`src/rtl/interrupt_ctrl_pkg.sv`:
```
// Shared core types and constants for the interrupt controller.
// Combinational definitions only: no latency, no flow control.
package interrupt_ctrl_pkg;

    localparam int XLEN = 32;

    typedef logic [XLEN-1:0] reg_data_t;

    typedef struct packed {
        logic [1:0] priv;
        logic       mie;
        logic       sie;
    } program_state_t;

    localparam logic [1:0] PRIV_U = 2'd0;
    localparam logic [1:0] PRIV_S = 2'd1;
    localparam logic [1:0] PRIV_M = 2'd3;

    localparam int IRQ_SSI = 1;
    localparam int IRQ_MSI = 3;
    localparam int IRQ_STI = 5;
    localparam int IRQ_MTI = 7;
    localparam int IRQ_SEI = 9;
    localparam int IRQ_MEI = 11;

    typedef enum logic [1:0] {
        INT_IDLE = 2'd0,
        INT_REQ  = 2'd1,
        INT_HOLD = 2'd2
    } int_state_e;

endpackage

```
`src/rtl/interrupt_ctrl_sync.sv`:
```
// WIDTH-bit, STAGES-deep flop chain for asynchronous level lines.
// Latency STAGES cycles; free-running, no backpressure.
module int_sync #(
    parameter int WIDTH  = 12,
    parameter int STAGES = 2
) (
    input  logic             i_clk,
    input  logic             i_rst,
    input  logic [WIDTH-1:0] i_d,
    output logic [WIDTH-1:0] o_q
);

    logic [STAGES-1:0][WIDTH-1:0] r_chain;

    always_ff @(posedge i_clk or posedge i_rst) begin
        if (i_rst) begin
            r_chain <= '0;
        end else begin
            r_chain[0] <= i_d;
            for (int s = 1; s < STAGES; s++) begin
                r_chain[s] <= r_chain[s-1];
            end
        end
    end

    assign o_q = r_chain[STAGES-1];

endmodule

```
`src/rtl/interrupt_ctrl.sv`:
```
// Interrupt controller: sync, eligibility, fixed-priority pick, req/ack to commit, hold-off.
// Request one cycle after an eligible sample with i_e; held until ack or withdraw, then HOLDOFF_CYCLES quiet.
module interrupt_ctrl
    import interrupt_ctrl_pkg::*;
#(
    parameter int NUM_INT        = 12,
    parameter int SYNC_STAGES    = 2,
    parameter int HOLDOFF_CYCLES = 2
) (
    input  logic                i_clk,
    input  logic                i_rst,
    input  logic [NUM_INT-1:0]  i_ext_irq,
    input  logic [NUM_INT-1:0]  i_intp,
    input  logic [NUM_INT-1:0]  i_inte,
    input  logic [NUM_INT-1:0]  i_mideleg,
    input  program_state_t      i_ps,
    input  logic                i_e,
    input  logic                i_int_ack,
    output logic                o_int,
    output logic                o_to_s,
    output reg_data_t           o_data,
    output logic [NUM_INT-1:0]  o_pending
);

    localparam int IDX_W     = $clog2(NUM_INT);
    localparam int CNT_W     = (HOLDOFF_CYCLES > 1) ? $clog2(HOLDOFF_CYCLES) : 1;
    localparam int HOLD_LOAD = (HOLDOFF_CYCLES > 0) ? HOLDOFF_CYCLES - 1 : 0;

    typedef struct packed {
        logic             vld;
        logic [IDX_W-1:0] idx;
    } pick_t;

    // Scans lowest priority first so the highest-priority hit is written last.
    function automatic pick_t pick_grp(input logic [NUM_INT-1:0] c);
        pick_t p;
        p = '0;
        for (int i = 0; i < 12; i += 2) begin
            if (c[i]) p = '{1'b1, IDX_W'(i)};
        end
        for (int i = 12; i < NUM_INT; i++) begin
            if (c[i]) p = '{1'b1, IDX_W'(i)};
        end
        if (c[IRQ_STI]) p = '{1'b1, IDX_W'(IRQ_STI)};
        if (c[IRQ_SSI]) p = '{1'b1, IDX_W'(IRQ_SSI)};
        if (c[IRQ_SEI]) p = '{1'b1, IDX_W'(IRQ_SEI)};
        if (c[IRQ_MTI]) p = '{1'b1, IDX_W'(IRQ_MTI)};
        if (c[IRQ_MSI]) p = '{1'b1, IDX_W'(IRQ_MSI)};
        if (c[IRQ_MEI]) p = '{1'b1, IDX_W'(IRQ_MEI)};
        return p;
    endfunction

    logic [NUM_INT-1:0] w_ext_s;
    logic [NUM_INT-1:0] w_ready;
    logic [NUM_INT-1:0] w_cand;
    logic               w_m_ok;
    logic               w_s_ok;
    pick_t              w_m_pick;
    pick_t              w_s_pick;
    logic [IDX_W-1:0]   w_win_idx;
    logic               w_win_vld;
    logic               w_win_to_s;
    reg_data_t          w_cause;

    int_state_e         r_state;
    logic [IDX_W-1:0]   r_idx;
    logic               r_to_s;
    reg_data_t          r_data;
    logic [CNT_W-1:0]   r_cnt;

    int_sync #(
        .WIDTH  (NUM_INT),
        .STAGES (SYNC_STAGES)
    ) u_sync (
        .i_clk (i_clk),
        .i_rst (i_rst),
        .i_d   (i_ext_irq),
        .o_q   (w_ext_s)
    );

    assign w_ready = (i_intp | w_ext_s) & i_inte;
    assign w_m_ok  = (i_ps.priv != PRIV_M) | i_ps.mie;
    assign w_s_ok  = (i_ps.priv == PRIV_U) | ((i_ps.priv == PRIV_S) & i_ps.sie);
    assign w_cand  = w_ready & ((~i_mideleg & {NUM_INT{w_m_ok}}) | (i_mideleg & {NUM_INT{w_s_ok}}));

    assign w_m_pick   = pick_grp(w_cand & ~i_mideleg);
    assign w_s_pick   = pick_grp(w_cand & i_mideleg);
    assign w_win_vld  = w_m_pick.vld | w_s_pick.vld;
    assign w_win_to_s = ~w_m_pick.vld;
    assign w_win_idx  = w_m_pick.vld ? w_m_pick.idx : w_s_pick.idx;

    always_comb begin
        w_cause                 = '0;
        w_cause[XLEN-1]         = 1'b1;
        w_cause[IDX_W-1:0]      = w_win_idx;
    end

    always_ff @(posedge i_clk or posedge i_rst) begin
        if (i_rst) begin
            r_state <= INT_IDLE;
            r_idx   <= '0;
            r_to_s  <= 1'b0;
            r_data  <= '0;
            r_cnt   <= '0;
        end else begin
            case (r_state)
                INT_IDLE: begin
                    if (i_e && w_win_vld) begin
                        r_state <= INT_REQ;
                        r_idx   <= w_win_idx;
                        r_to_s  <= w_win_to_s;
                        r_data  <= w_cause;
                    end
                end
                INT_REQ: begin
                    // Ack takes precedence over withdraw: the trap is already being taken.
                    if (i_int_ack) begin
                        if (HOLDOFF_CYCLES > 0) begin
                            r_state <= INT_HOLD;
                            r_cnt   <= CNT_W'(HOLD_LOAD);
                        end else begin
                            r_state <= INT_IDLE;
                        end
                    end else if (!w_cand[r_idx]) begin
                        r_state <= INT_IDLE;
                    end
                end
                INT_HOLD: begin
                    if (r_cnt == '0) begin
                        r_state <= INT_IDLE;
                    end else begin
                        r_cnt <= r_cnt - 1'b1;
                    end
                end
                default: r_state <= INT_IDLE;
            endcase
        end
    end

    assign o_int     = (r_state == INT_REQ);
    assign o_to_s    = r_to_s;
    assign o_data    = r_data;
    assign o_pending = w_ext_s;

endmodule

```
`config.mk`:
```
export PLATFORM = asap7
export DESIGN_NAME = interrupt_ctrl
export DESIGN_NICKNAME = d
export VERILOG_FILES = /design/src/rtl/interrupt_ctrl_pkg.sv /design/src/rtl/interrupt_ctrl_sync.sv /design/src/rtl/interrupt_ctrl.sv
export SDC_FILE = /design/constraint.sdc
export NUM_CORES = 1
export LEC_CHECK = 0
export BUFFER_PORTS_ARGS = -buffer_cell BUFx2_ASAP7_75t_R
export CORE_AREA = 1 1 9.3 9.5
export CORNER = BC
export DETAILED_ROUTE_END_ITERATION = 6
export DIE_AREA = 0 0 10.3 10.5
export PLACE_DENSITY = 0.91
export SLEW_MARGIN = 10
export SYNTH_ARGS = -nofsm -noshare
export SYNTH_HDL_FRONTEND = slang
export SYNTH_SLANG_ARGS = --single-unit
```
`constraint.sdc`:
```
# times in ps, capacitances in fF
create_clock -name i_clk -period 260 [get_ports i_clk]
set_input_delay 13 -clock i_clk [delete_from_list [all_inputs] [get_ports i_clk]]
set_output_delay 13 -clock i_clk [all_outputs]
set_load 3 [all_outputs]
```
==> impl_metrics.tcl, run 1 <==
set metrics [dict create \
    period_needed_ps 238 \
    finalPower_uw 647 \
    wl_m3_um 411 \
    synth_common_cells "47 x INVx1, 44 x BUFx2, 33 x DFFASRHQNx1, 29 x OA211x2, 16 x OA21x2" \
    worstReg2RegStart "u_sync.o_q[5]" \
    p_sw_uw 255 \
    cts_buffer_depth 2 \
    rsz0062_at_grt "no" \
    syn_area_um2 33.8 \
    hold_buffers 37 \
    cp-start-kind "register" \
    cts_root_buffer "BUFx2" \
    wire_per_inst_um 1.71 \
    drt_wl_total_um 807 \
    crit_slowest_cell "DFFASRHQNx1" \
    clock_latency_ps 39 \
    yosys-top-cells-area "DFFASRHQNx1 37%, OA211x2 10%, BUFx2 9.5%, INVx1 6.1%, OA21x2 4.8%" \
    finalHoldViolations 0 \
    synth_top_area_share_pct 37.0 \
    numCtsBuffers 5 \
    globalplace.congestion 0.553 \
    clk_pin_slew_ps 25 \
    p_leak_nw 20.8 \
    synth_top_area_cell "DFFASRHQNx1" \
    multi_input_area_um2 15.7 \
    power_frac_clock_pct 18.6 \
    holdPathStages 4 \
    skew_ps 2.58 \
    cts_tree "built" \
    switching_share_pct 39.5 \
    max_clock_freq_mhz 4190 \
    critPathRequiredTime_ps 287 \
    route.m4.wl_um 95 \
    hold_end "u_sync.r_chain[8]" \
    gr-usage-m3_pct 20.4 \
    wl_m2_um 234 \
    hold_start "i_ext_irq[8]" \
    yosysWarnings 1 \
    critical_path.reg2reg.endpoint "o_data[3]" \
    r2r_slack_ps 22 \
    critPathKind "register to register" \
    power_density_nw_per_um2 14700 \
    diodes 0 \
    register_area_um2 12.5 \
    post-route-period-util_pct 91.7 \
    firstDrtPassIters 3 \
    vias_per_cell 6.10 \
    grt_pass1_wl_um 1270 \
    ant_nets 0 \
    place_area_um2 40.6 \
    postSynth.asyncResetShare_pct 100 \
    initial_core_util_pct 48.9 \
    grt-busiest-layer "M3" \
    relSlewSlack_pct 37.9 \
    min-delay-path-class "input pin to register" \
    grt_max_degree 34 \
    path_cells "INVx2 -> OA211x2 -> OA31x2 -> OR5x1 -> OR4x2 -> NAND2x2 -> OA31x2" \
    worst_slew_pin_slew_ps 199 \
    ys.flop_type "DFFASRHQNx1" \
    drt_iter0_markers 67 \
    post-cts-setup-buffer-count 0 \
    synth_most_common_cell "INVx1" \
    rr_worst_depth 7 \
    die-area_um2 108 \
    arrival_ps 266 \
    cts.sinks 33 \
    combPwrFrac_pct 46.6 \
    area_delta_synth_final_pct 30.1 \
    grtUsageTotal_pct 9.12 \
    rows 31 \
    setup_viol 0 \
    synthCells 274 \
    vdd_ir_drop_max_v 0.00385 \
    syn_avg_cell_area_um2 0.123 \
    gr-usage-m4_pct 3.97 \
    grt_pass1_vias 2949 \
    critPathCaptureType "register" \
    power_frac_seq_pct 34.8 \
    setup_tns_ps 0 \
    cts_max_level 2 \
    cpMostUsedCell "OA31x2" \
    fin_area_um2 44.0 \
    numPortBuffers 74 \
    cp_max_fo 7 \
    intPower_uw 392 \
    via_count 2879 \
    status "complete, no violations" \
    globalRoutem2Util_pct 15.1 \
    yosysSeqAreaShare_pct 37.0 \
    synth.distinct_cells 31 \
    fillers 355 \
    overflow 0 \
    drv_slew 0 \
    fin_nets 465 \
    ys_seq_elements 33 \
    io_pins 102 \
    cts_resized 0 \
    cap_viol_max_count 0 \
    fp.dieH_um 10.5 \
    drc 0 \
    cpPeakStageDelay_ps 45 \
    dpl.hpwl_um 662 \
    fin_util_pct 63.6 \
    die_w_um 10.3 \
    layout-drive-gt1-share_pct 47.1 \
    core_um2 69.2 \
]
per-stage QoR:
stage	worst slack, ps	hold slack (ps)	cells
2_1_floorplan	34.0	3.03	332
3_3_place_gp	29.6	14.0	427
3_5_place_dp	26.3	14.1	427
4_1_cts	22.3	5.05	472
5_1_grt	17.1	3.76	472
6_report	21.5	6.48	472
critical path, delay by kind of cell (launching register included):
| family | cells | cell delay, ps |
|---|---|---|
| flip-flops | 1 | 45 |
| AO/OA/AOI/OAI | 3 | 68 |
| AND/OR/NAND/NOR | 3 | 104 |
| buffers and inverters | 1 | 9 |
layout by cell type (no fill, tap or decap), types with 12 or more instances in the layout:
cell / Yosys / layout
OA21x2: 16 / 16
TIELOx1: 1 / 27
OA211x2: 29 / 29
AO21x1: 13 / 13
TIEHIx1: 1 / 33
DFFASRHQNx1: 33 / 33
INVx1: 47 / 47
OAI21x1: 12 / 12
BUFx2: 44 / 116
how the worst max path moves through the flow:
stage                       start        end  cells after the start
floorplan           u_sync.o_q[5]  o_data[3]                      7
global placement    u_sync.o_q[5]  o_data[3]                      7
detailed placement  u_sync.o_q[5]  o_data[3]                      7
CTS                 u_sync.o_q[5]  o_data[3]                      7
global route        u_sync.o_q[5]  o_data[3]                      7
finish              u_sync.o_q[5]  o_data[3]                      7
cell families after synthesis:
| group | after synthesis | share of synthesized area, % |
|---|---|---|
| buf+inv | 96 | 16.4 |
| simple gates | 51 | 14.1 |
| compound gates | 92 | 32.3 |
| flops | 33 | 37.0 |
| other cells | 2 | 0.259 |
power by group through the flow:
stage / combinational, mW / clock (mW) / sequential (mW)
2_1_floorplan: 0.231 / 0 / 0.224
3_3_place_gp: 0.284 / 0 / 0.229
6_report: 0.302 / 0.120 / 0.225
5_1_grt: 0.314 / 0.126 / 0.227
3_5_place_dp: 0.288 / 0 / 0.230
4_1_cts: 0.301 / 0.121 / 0.225
registers in the layout, indices dropped and copies added, names as in the netlist:
register        flops
o_data              2
u_sync.r_chain     12
o_to_s              1
r_idx               3
u_sync.o_q         12
r_state             2
r_cnt               1
metal layers:
metal  vias up  part of all wire, %
M6           0                    0
M1        1120                    -
M2        1472                   29
M7           -                    0
M3         215                   51
M4          72                   12
M5           0                  8.2
layout make-up:
| cell class | count | share of cell area (%) |
|---|---|---|
| Clock buffer | 6 | 1.23 |
| Clock inverter | 2 | 0.364 |
| Inverter | 52 | 5.33 |
| Multi-Input combinational cell | 143 | 35.6 |
| Sequential cell | 33 | 28.4 |
| Tap cell | 62 | 4.11 |
| Tie cell | 60 | 5.96 |
| Timing Repair Buffer | 114 | 19.0 |
No activity file was read; power rests on OpenSTA's default activity.
==> inputs of run 2 (changes only) <==
- ABC_AREA: unset -> 1
- CORE_AREA: 1 1 9.3 9.5 -> 1 1 9.6 9.8
- DIE_AREA: 0 0 10.3 10.5 -> 0 0 10.6 10.8
- PLACE_DENSITY: 0.91 -> unset
- PLACE_DENSITY_LB_ADDON: unset -> 0.2
==> run 2 against run 1 <==
Worst setup slack improved by 5.1 ps. Synthesized cell count increased by 14%. Sequential power increased by 4%. Synthesized area increased by 11%. Largest cell class unchanged.
==> impl_metrics.tcl, run 2 <==
set metrics [dict create \
    yosys-top-cells-area "DFFASRHQNx1 33%, AOI21x1 9.0%, OAI21x1 8.7%, INVx1 8.2%, BUFx2 7.8%" \
    synthCells 312 \
    post-route-period-util_pct 89.8 \
    diodes 0 \
    io_pins 102 \
    ys_seq_elements 33 \
    postSynth.asyncResetShare_pct 100 \
    power_density_nw_per_um2 14700 \
    core_um2 73.7 \
    drv_slew 0 \
    period_needed_ps 233 \
    yosysWarnings 1 \
    critPathKind "register to register" \
    cp-start-kind "register" \
    clock_latency_ps 38 \
    finalHoldViolations 0 \
    rr_worst_depth 12 \
    critical_path.reg2reg.endpoint "o_to_s" \
    fp.dieH_um 10.8 \
    vdd_ir_drop_max_v 0.00361 \
    cts_buffer_depth 2 \
    rows 32 \
    ant_nets 0 \
    mostFrequentLayoutCells "117 x BUFx2, 70 x INVx1, 33 x DFFASRHQNx1, 33 x TIEHIx1, 29 x AOI21x1" \
    hold_start "i_e" \
    firstDrtPassIters 2 \
    status "complete, no violations" \
    grt_pass1_wl_um 1180 \
    cts_root_buffer "BUFx2" \
    max_clock_freq_mhz 4290 \
    worstReg2RegStart "u_sync.o_q[9]" \
    yosysSeqAreaShare_pct 33.4 \
    min-delay-path-class "input pin to register" \
    worst_slew_pin_slew_ps 203 \
    cp_max_fo 11 \
    area_delta_synth_final_pct 26.8 \
    syn_avg_cell_area_um2 0.120 \
    vias_per_cell 5.37 \
    synth.distinct_cells 25 \
    p_leak_nw 22.0 \
    clk_pin_slew_ps 24 \
    post-cts-setup-buffer-count 0 \
    initial_core_util_pct 50.9 \
    cap_viol_max_count 0 \
    die_w_um 10.6 \
    skew_ps 3.50 \
    synth_top_area_share_pct 33.4 \
    overflow 0 \
    wire_per_inst_um 1.43 \
    r2r_slack_ps 27 \
    final_common_cell "BUFx2" \
    critPathCaptureType "register" \
    syn_area_um2 37.5 \
    grt_max_degree 34 \
    numCtsBuffers 5 \
    die-area_um2 114 \
    synth_top_area_cell "DFFASRHQNx1" \
    grtUsageTotal_pct 8.22 \
    setup_viol 0 \
    critPathRequiredTime_ps 284 \
    synth_most_common_cell "INVx1" \
    cts.sinks 33 \
    synth_common_cells "70 x INVx1, 40 x BUFx2, 33 x DFFASRHQNx1, 29 x AOI21x1, 28 x OAI21x1" \
    relSlewSlack_pct 36.7 \
    drt_wl_total_um 735 \
    dpl.hpwl_um 624 \
    grt_pass1_vias 2772 \
    arrival_ps 257 \
    holdPathStages 5 \
    cts_tree "built" \
    ys.flop_type "DFFASRHQNx1" \
    cts_resized 0 \
    globalplace.congestion 0.577 \
    via_count 2756 \
    hold_end "o_data[3]" \
    fin_nets 504 \
    numPortBuffers 74 \
    drt_iter0_markers 23 \
    layout-drive-gt1-share_pct 34.5 \
    setup_tns_ps 0 \
    finalPower_uw 699 \
    cts_max_level 2 \
    drc 0 \
    rsz0062_at_grt "no" \
]
-- run 2: how the worst max path moves through the flow --
stage / start / end / cells past startpoint
2_1_floorplan: i_ps[0] / o_data[3] / 13
3_5_place_dp: i_ps[0] / o_to_s / 15
6_report: u_sync.o_q[9] / o_to_s / 12
3_3_place_gp: i_ps[0] / o_to_s / 15
4_1_cts: u_sync.o_q[9] / o_to_s / 12
5_1_grt: u_sync.o_q[9] / o_to_s / 12
-- run 2: metrics by stage --
step | setup WS, ps | instance area, um^2 | std cells | hold WS [ps] | utilization (%)
after global routing | 18.3 | 47.5 | 513 | 3.35 | 64.5
after detailed placement | 22.4 | 44.2 | 468 | 14.1 | 59.9
final | 26.6 | 47.5 | 513 | 2.78 | 64.5
after CTS | 26.8 | 47.5 | 513 | 2.34 | 64.5
after global placement | 25.4 | 44.2 | 468 | 14.0 | 59.9
after floorplan | 45.7 | 40.0 | 370 | 3.03 | -
-- run 2: critical path: stages (launching register included) --
cell and delay, ps:
DFFASRHQNx1 42, INVx1 9, OAI21x1 15, NOR2x1 12, NAND2x1 14, NAND2x1 12
NOR2x1 12, NAND2x1 13, NOR2x1 11, AOI21x1 14, NAND2x2 33, NOR2x1 16
AOI21x1 11
-- run 2: logic make-up (layout without fill, tap and decap cells) --
group           count (synthesis)  count (layout)  synth area share (%)
other cells                     2              60                 0.233
simple gates                   84              84                  25.6
buf+inv                       117             196                  18.2
flops                          33              33                  33.4
compound gates                 76              76                  22.6
-- run 2: routing by layer --
| metal | up-vias | GRT usage (%) | wire length (um) |
|---|---|---|---|
| M4 | 63 | 3.53 | 72 |
| M1 | 1123 | - | - |
| M7 | - | 0 | 0 |
| M6 | 0 | 0 | 0 |
| M3 | 164 | 15.9 | 333 |
| M5 | 0 | 4.68 | 70 |
| M2 | 1406 | 16.5 | 257 |
-- run 2: what timing repair did --
item	CTS	global route
endpoints found under the hold margin	14	0
hold buffers	37	0
endpoints found under the setup margin	0	0
-- run 2: power breakdown --
| group | internal (mW) | switching [mW] | total [mW] |
|---|---|---|---|
| Combinational | 0.140 | 0.210 | 0.350 |
| Sequential | 0.199 | 0.0350 | 0.234 |
| Clock | 0.0501 | 0.0649 | 0.115 |
| Total | 0.389 | 0.310 | 0.699 |
-- run 2: final cells by class --
class	instances	area, um^2
repair buffers	115	8.56
multi-input cells	160	18.1
fillers	425	26.2
well taps	64	1.87
inverters	73	3.24
tie cells	60	2.62
clock inverters	1	0.0729
clock buffers	7	0.612
flip-flops and latches	33	12.5
==> inputs of run 3 (changes only) <==
==> constraint.sdc (replaced) <==
# times in ps, capacitances in fF
create_clock -name i_clk -period 260 [get_ports i_clk]
set_input_delay 26 -clock i_clk [delete_from_list [all_inputs] [get_ports i_clk]]
set_output_delay 26 -clock i_clk [all_outputs]
set_load 3 [all_outputs]
==> run 3 against run 2 <==
Worst hold slack gained 3.9 ps. Die area stayed put. Via count increased by 0.11%. First-iteration DRC count is 30% lower. Sequential share of layout area rose by 0.36 points. Global-route usage is 0.18 points higher. Count of clock-buffer cells in the layout fell by 1. Non-clock buffer count decreased by 9. Maximum frequency rose by 0.12%. Total power increased by 0.26%. Sequential power is essentially flat. Combinational power about the same.
==> impl_metrics.tcl, run 3 (synthesis gave the netlist of run 2 again) <==
set metrics [dict create \
    status "complete, no violations" \
    cts_root_buffer "BUFx2" \
    die-area_um2 114 \
    clk_pin_slew_ps 26 \
    path_cells "INVx1 -> OAI21x1 -> NOR2x1 -> NAND2x1 -> NAND2x1 -> NOR2x1 -> NAND2x1 -> NOR2x1 -> AOI21x1 -> NAND2x2 -> NOR2x1 -> AOI21x1" \
    power_frac_clock_pct 17.1 \
    final_common_cell "BUFx2" \
    grt-busiest-layer "M3" \
    vdd_ir_drop_max_v 0.00363 \
    critPathRequiredTime_ps 285 \
    gr-usage-m4_pct 3.32 \
    cpPeakStageDelay_ps 43 \
    drt_wl_total_um 741 \
    grt_pass1_wl_um 1210 \
    cts.sinks 33 \
    drv_slew 0 \
    rsz0062_at_grt "no" \
    core_um2 73.7 \
    cts_max_level 2 \
    final.setup.worst_slack_ps 26.9 \
    holdPathStages 3 \
    cts_buffer_depth 2 \
    critPathKind "register to register" \
    relSlewSlack_pct 49.4 \
    combPwrFrac_pct 49.7 \
    worstReg2RegStart "u_sync.o_q[9]" \
    critPathCaptureType "register" \
    p_leak_nw 21.6 \
    drt_iter0_markers 16 \
    skew_ps 3.62 \
    ant_nets 0 \
    io_pins 102 \
    vias_per_cell 5.47 \
    cp.buffers_inverters 1 \
    gr-usage-m3_pct 16.7 \
    grt_max_degree 27 \
    fin_nets 495 \
    rows 32 \
    cp-start-kind "register" \
    firstDrtPassIters 2 \
    power_frac_seq_pct 33.2 \
    fin_util_pct 63.6 \
    fp.dieH_um 10.8 \
    arrival_ps 258 \
    path_delay_family "simple AND/OR/NAND/NOR gates" \
    grtUsageTotal_pct 8.40 \
    setup_tns_ps 0 \
    post-route-period-util_pct 89.6 \
    cpMostUsedCell "NOR2x1" \
    cap_viol_max_count 0 \
    cp_max_fo 11 \
    globalRoutem2Util_pct 16.1 \
    clock_latency_ps 39 \
    rr_worst_depth 12 \
    area_delta_synth_final_pct 25.1 \
    mostFrequentLayoutCells "103 x BUFx2, 70 x INVx1, 33 x DFFASRHQNx1, 33 x TIEHIx1, 29 x AOI21x1" \
    diodes 0 \
    finalHoldViolations 0 \
    layout-drive-gt1-share_pct 33.2 \
    r2r_slack_ps 27 \
    fillers 435 \
    crit_slowest_cell "DFFASRHQNx1" \
    critical_path.reg2reg.endpoint "o_to_s" \
    worstSetupPathDepth 12 \
    initial_core_util_pct 50.9 \
    power_density_nw_per_um2 15000 \
    dpl.hpwl_um 643 \
    overflow 0 \
    numPortBuffers 74 \
    drc 0 \
    worst_slew_pin_slew_ps 162 \
    cts_tree "built" \
    intPower_uw 385 \
    switching_share_pct 45.1 \
    grt_pass1_vias 2904 \
    finalPower_uw 701 \
    worstSetupStartpoint "u_sync.o_q[9]" \
    dp_worst_setup_slack_ps 11.7 \
    hold_start "i_ext_irq[1]" \
    min-delay-path-class "input pin to register" \
    globalplace.congestion 0.600 \
    numCtsBuffers 5 \
    p_sw_uw 316 \
    setup_viol 0 \
    via_count 2759 \
    period_needed_ps 233 \
    hold_end "u_sync.r_chain[1]" \
    wire_per_inst_um 1.47 \
    max_clock_freq_mhz 4290 \
    die_w_um 10.6 \
]
==> run 3: worst register-to-register path: cells and delay by family, from the launching register on <==
| family | cells | stage delay, ps |
|---|---|---|
| buffers and inverters | 1 | 10 |
| flip-flops | 1 | 43 |
| AO/OA/AOI/OAI | 3 | 41 |
| AND/OR/NAND/NOR | 8 | 126 |
==> run 3: through the flow <==
step	cells	area, um^2	hold WS, ps
6_report	504	46.9	6.64
5_1_grt	504	46.9	3.90
4_1_cts	504	46.9	6.26
3_5_place_dp	472	44.5	27.1
3_3_place_gp	472	44.5	27.0
2_1_floorplan	370	40.0	16.0
==> run 3: metal layers <==
metal	wire length, um	vias to the layer above
M5	77	0
M3	343	161
M4	68	68
M6	0	0
M7	0	-
M1	-	1105
M2	252	1425
==> run 3: power groups by stage <==
stage / logic [mW] / registers [mW] / clock network (mW)
2_1_floorplan: 0.315 / 0.220 / 0
3_3_place_gp: 0.338 / 0.237 / 0
3_5_place_dp: 0.341 / 0.238 / 0
4_1_cts: 0.349 / 0.233 / 0.122
5_1_grt: 0.366 / 0.235 / 0.127
6_report: 0.349 / 0.233 / 0.120
==> run 3: worst max path at each step <==
stage,to,slack (ps)
final,o_to_s,27
after global routing,o_to_s,18
after detailed placement,o_to_s,12
after floorplan,o_data[3],33
after CTS,o_to_s,27
after global placement,o_to_s,15
==> run 3: cell type report <==
type | instances | area, um^2 | area share, %
clock inverter | 2 | 0.160 | 0.342
sequential | 33 | 12.5 | 26.7
inverter | 73 | 3.24 | 6.90
tap | 64 | 1.87 | 3.98
clock buffer | 6 | 0.539 | 1.15
timing repair buffer | 106 | 7.90 | 16.8
multi-input combinational | 160 | 18.1 | 38.5
tie | 60 | 2.62 | 5.60
==> run 3: timing repair <==
action / 4_1_cts / 5_1_grt
resized for setup: 0 / 0
hold endpoints to repair: 12 / 0
hold buffers: 24 / 0
setup buffers: 0 / 0
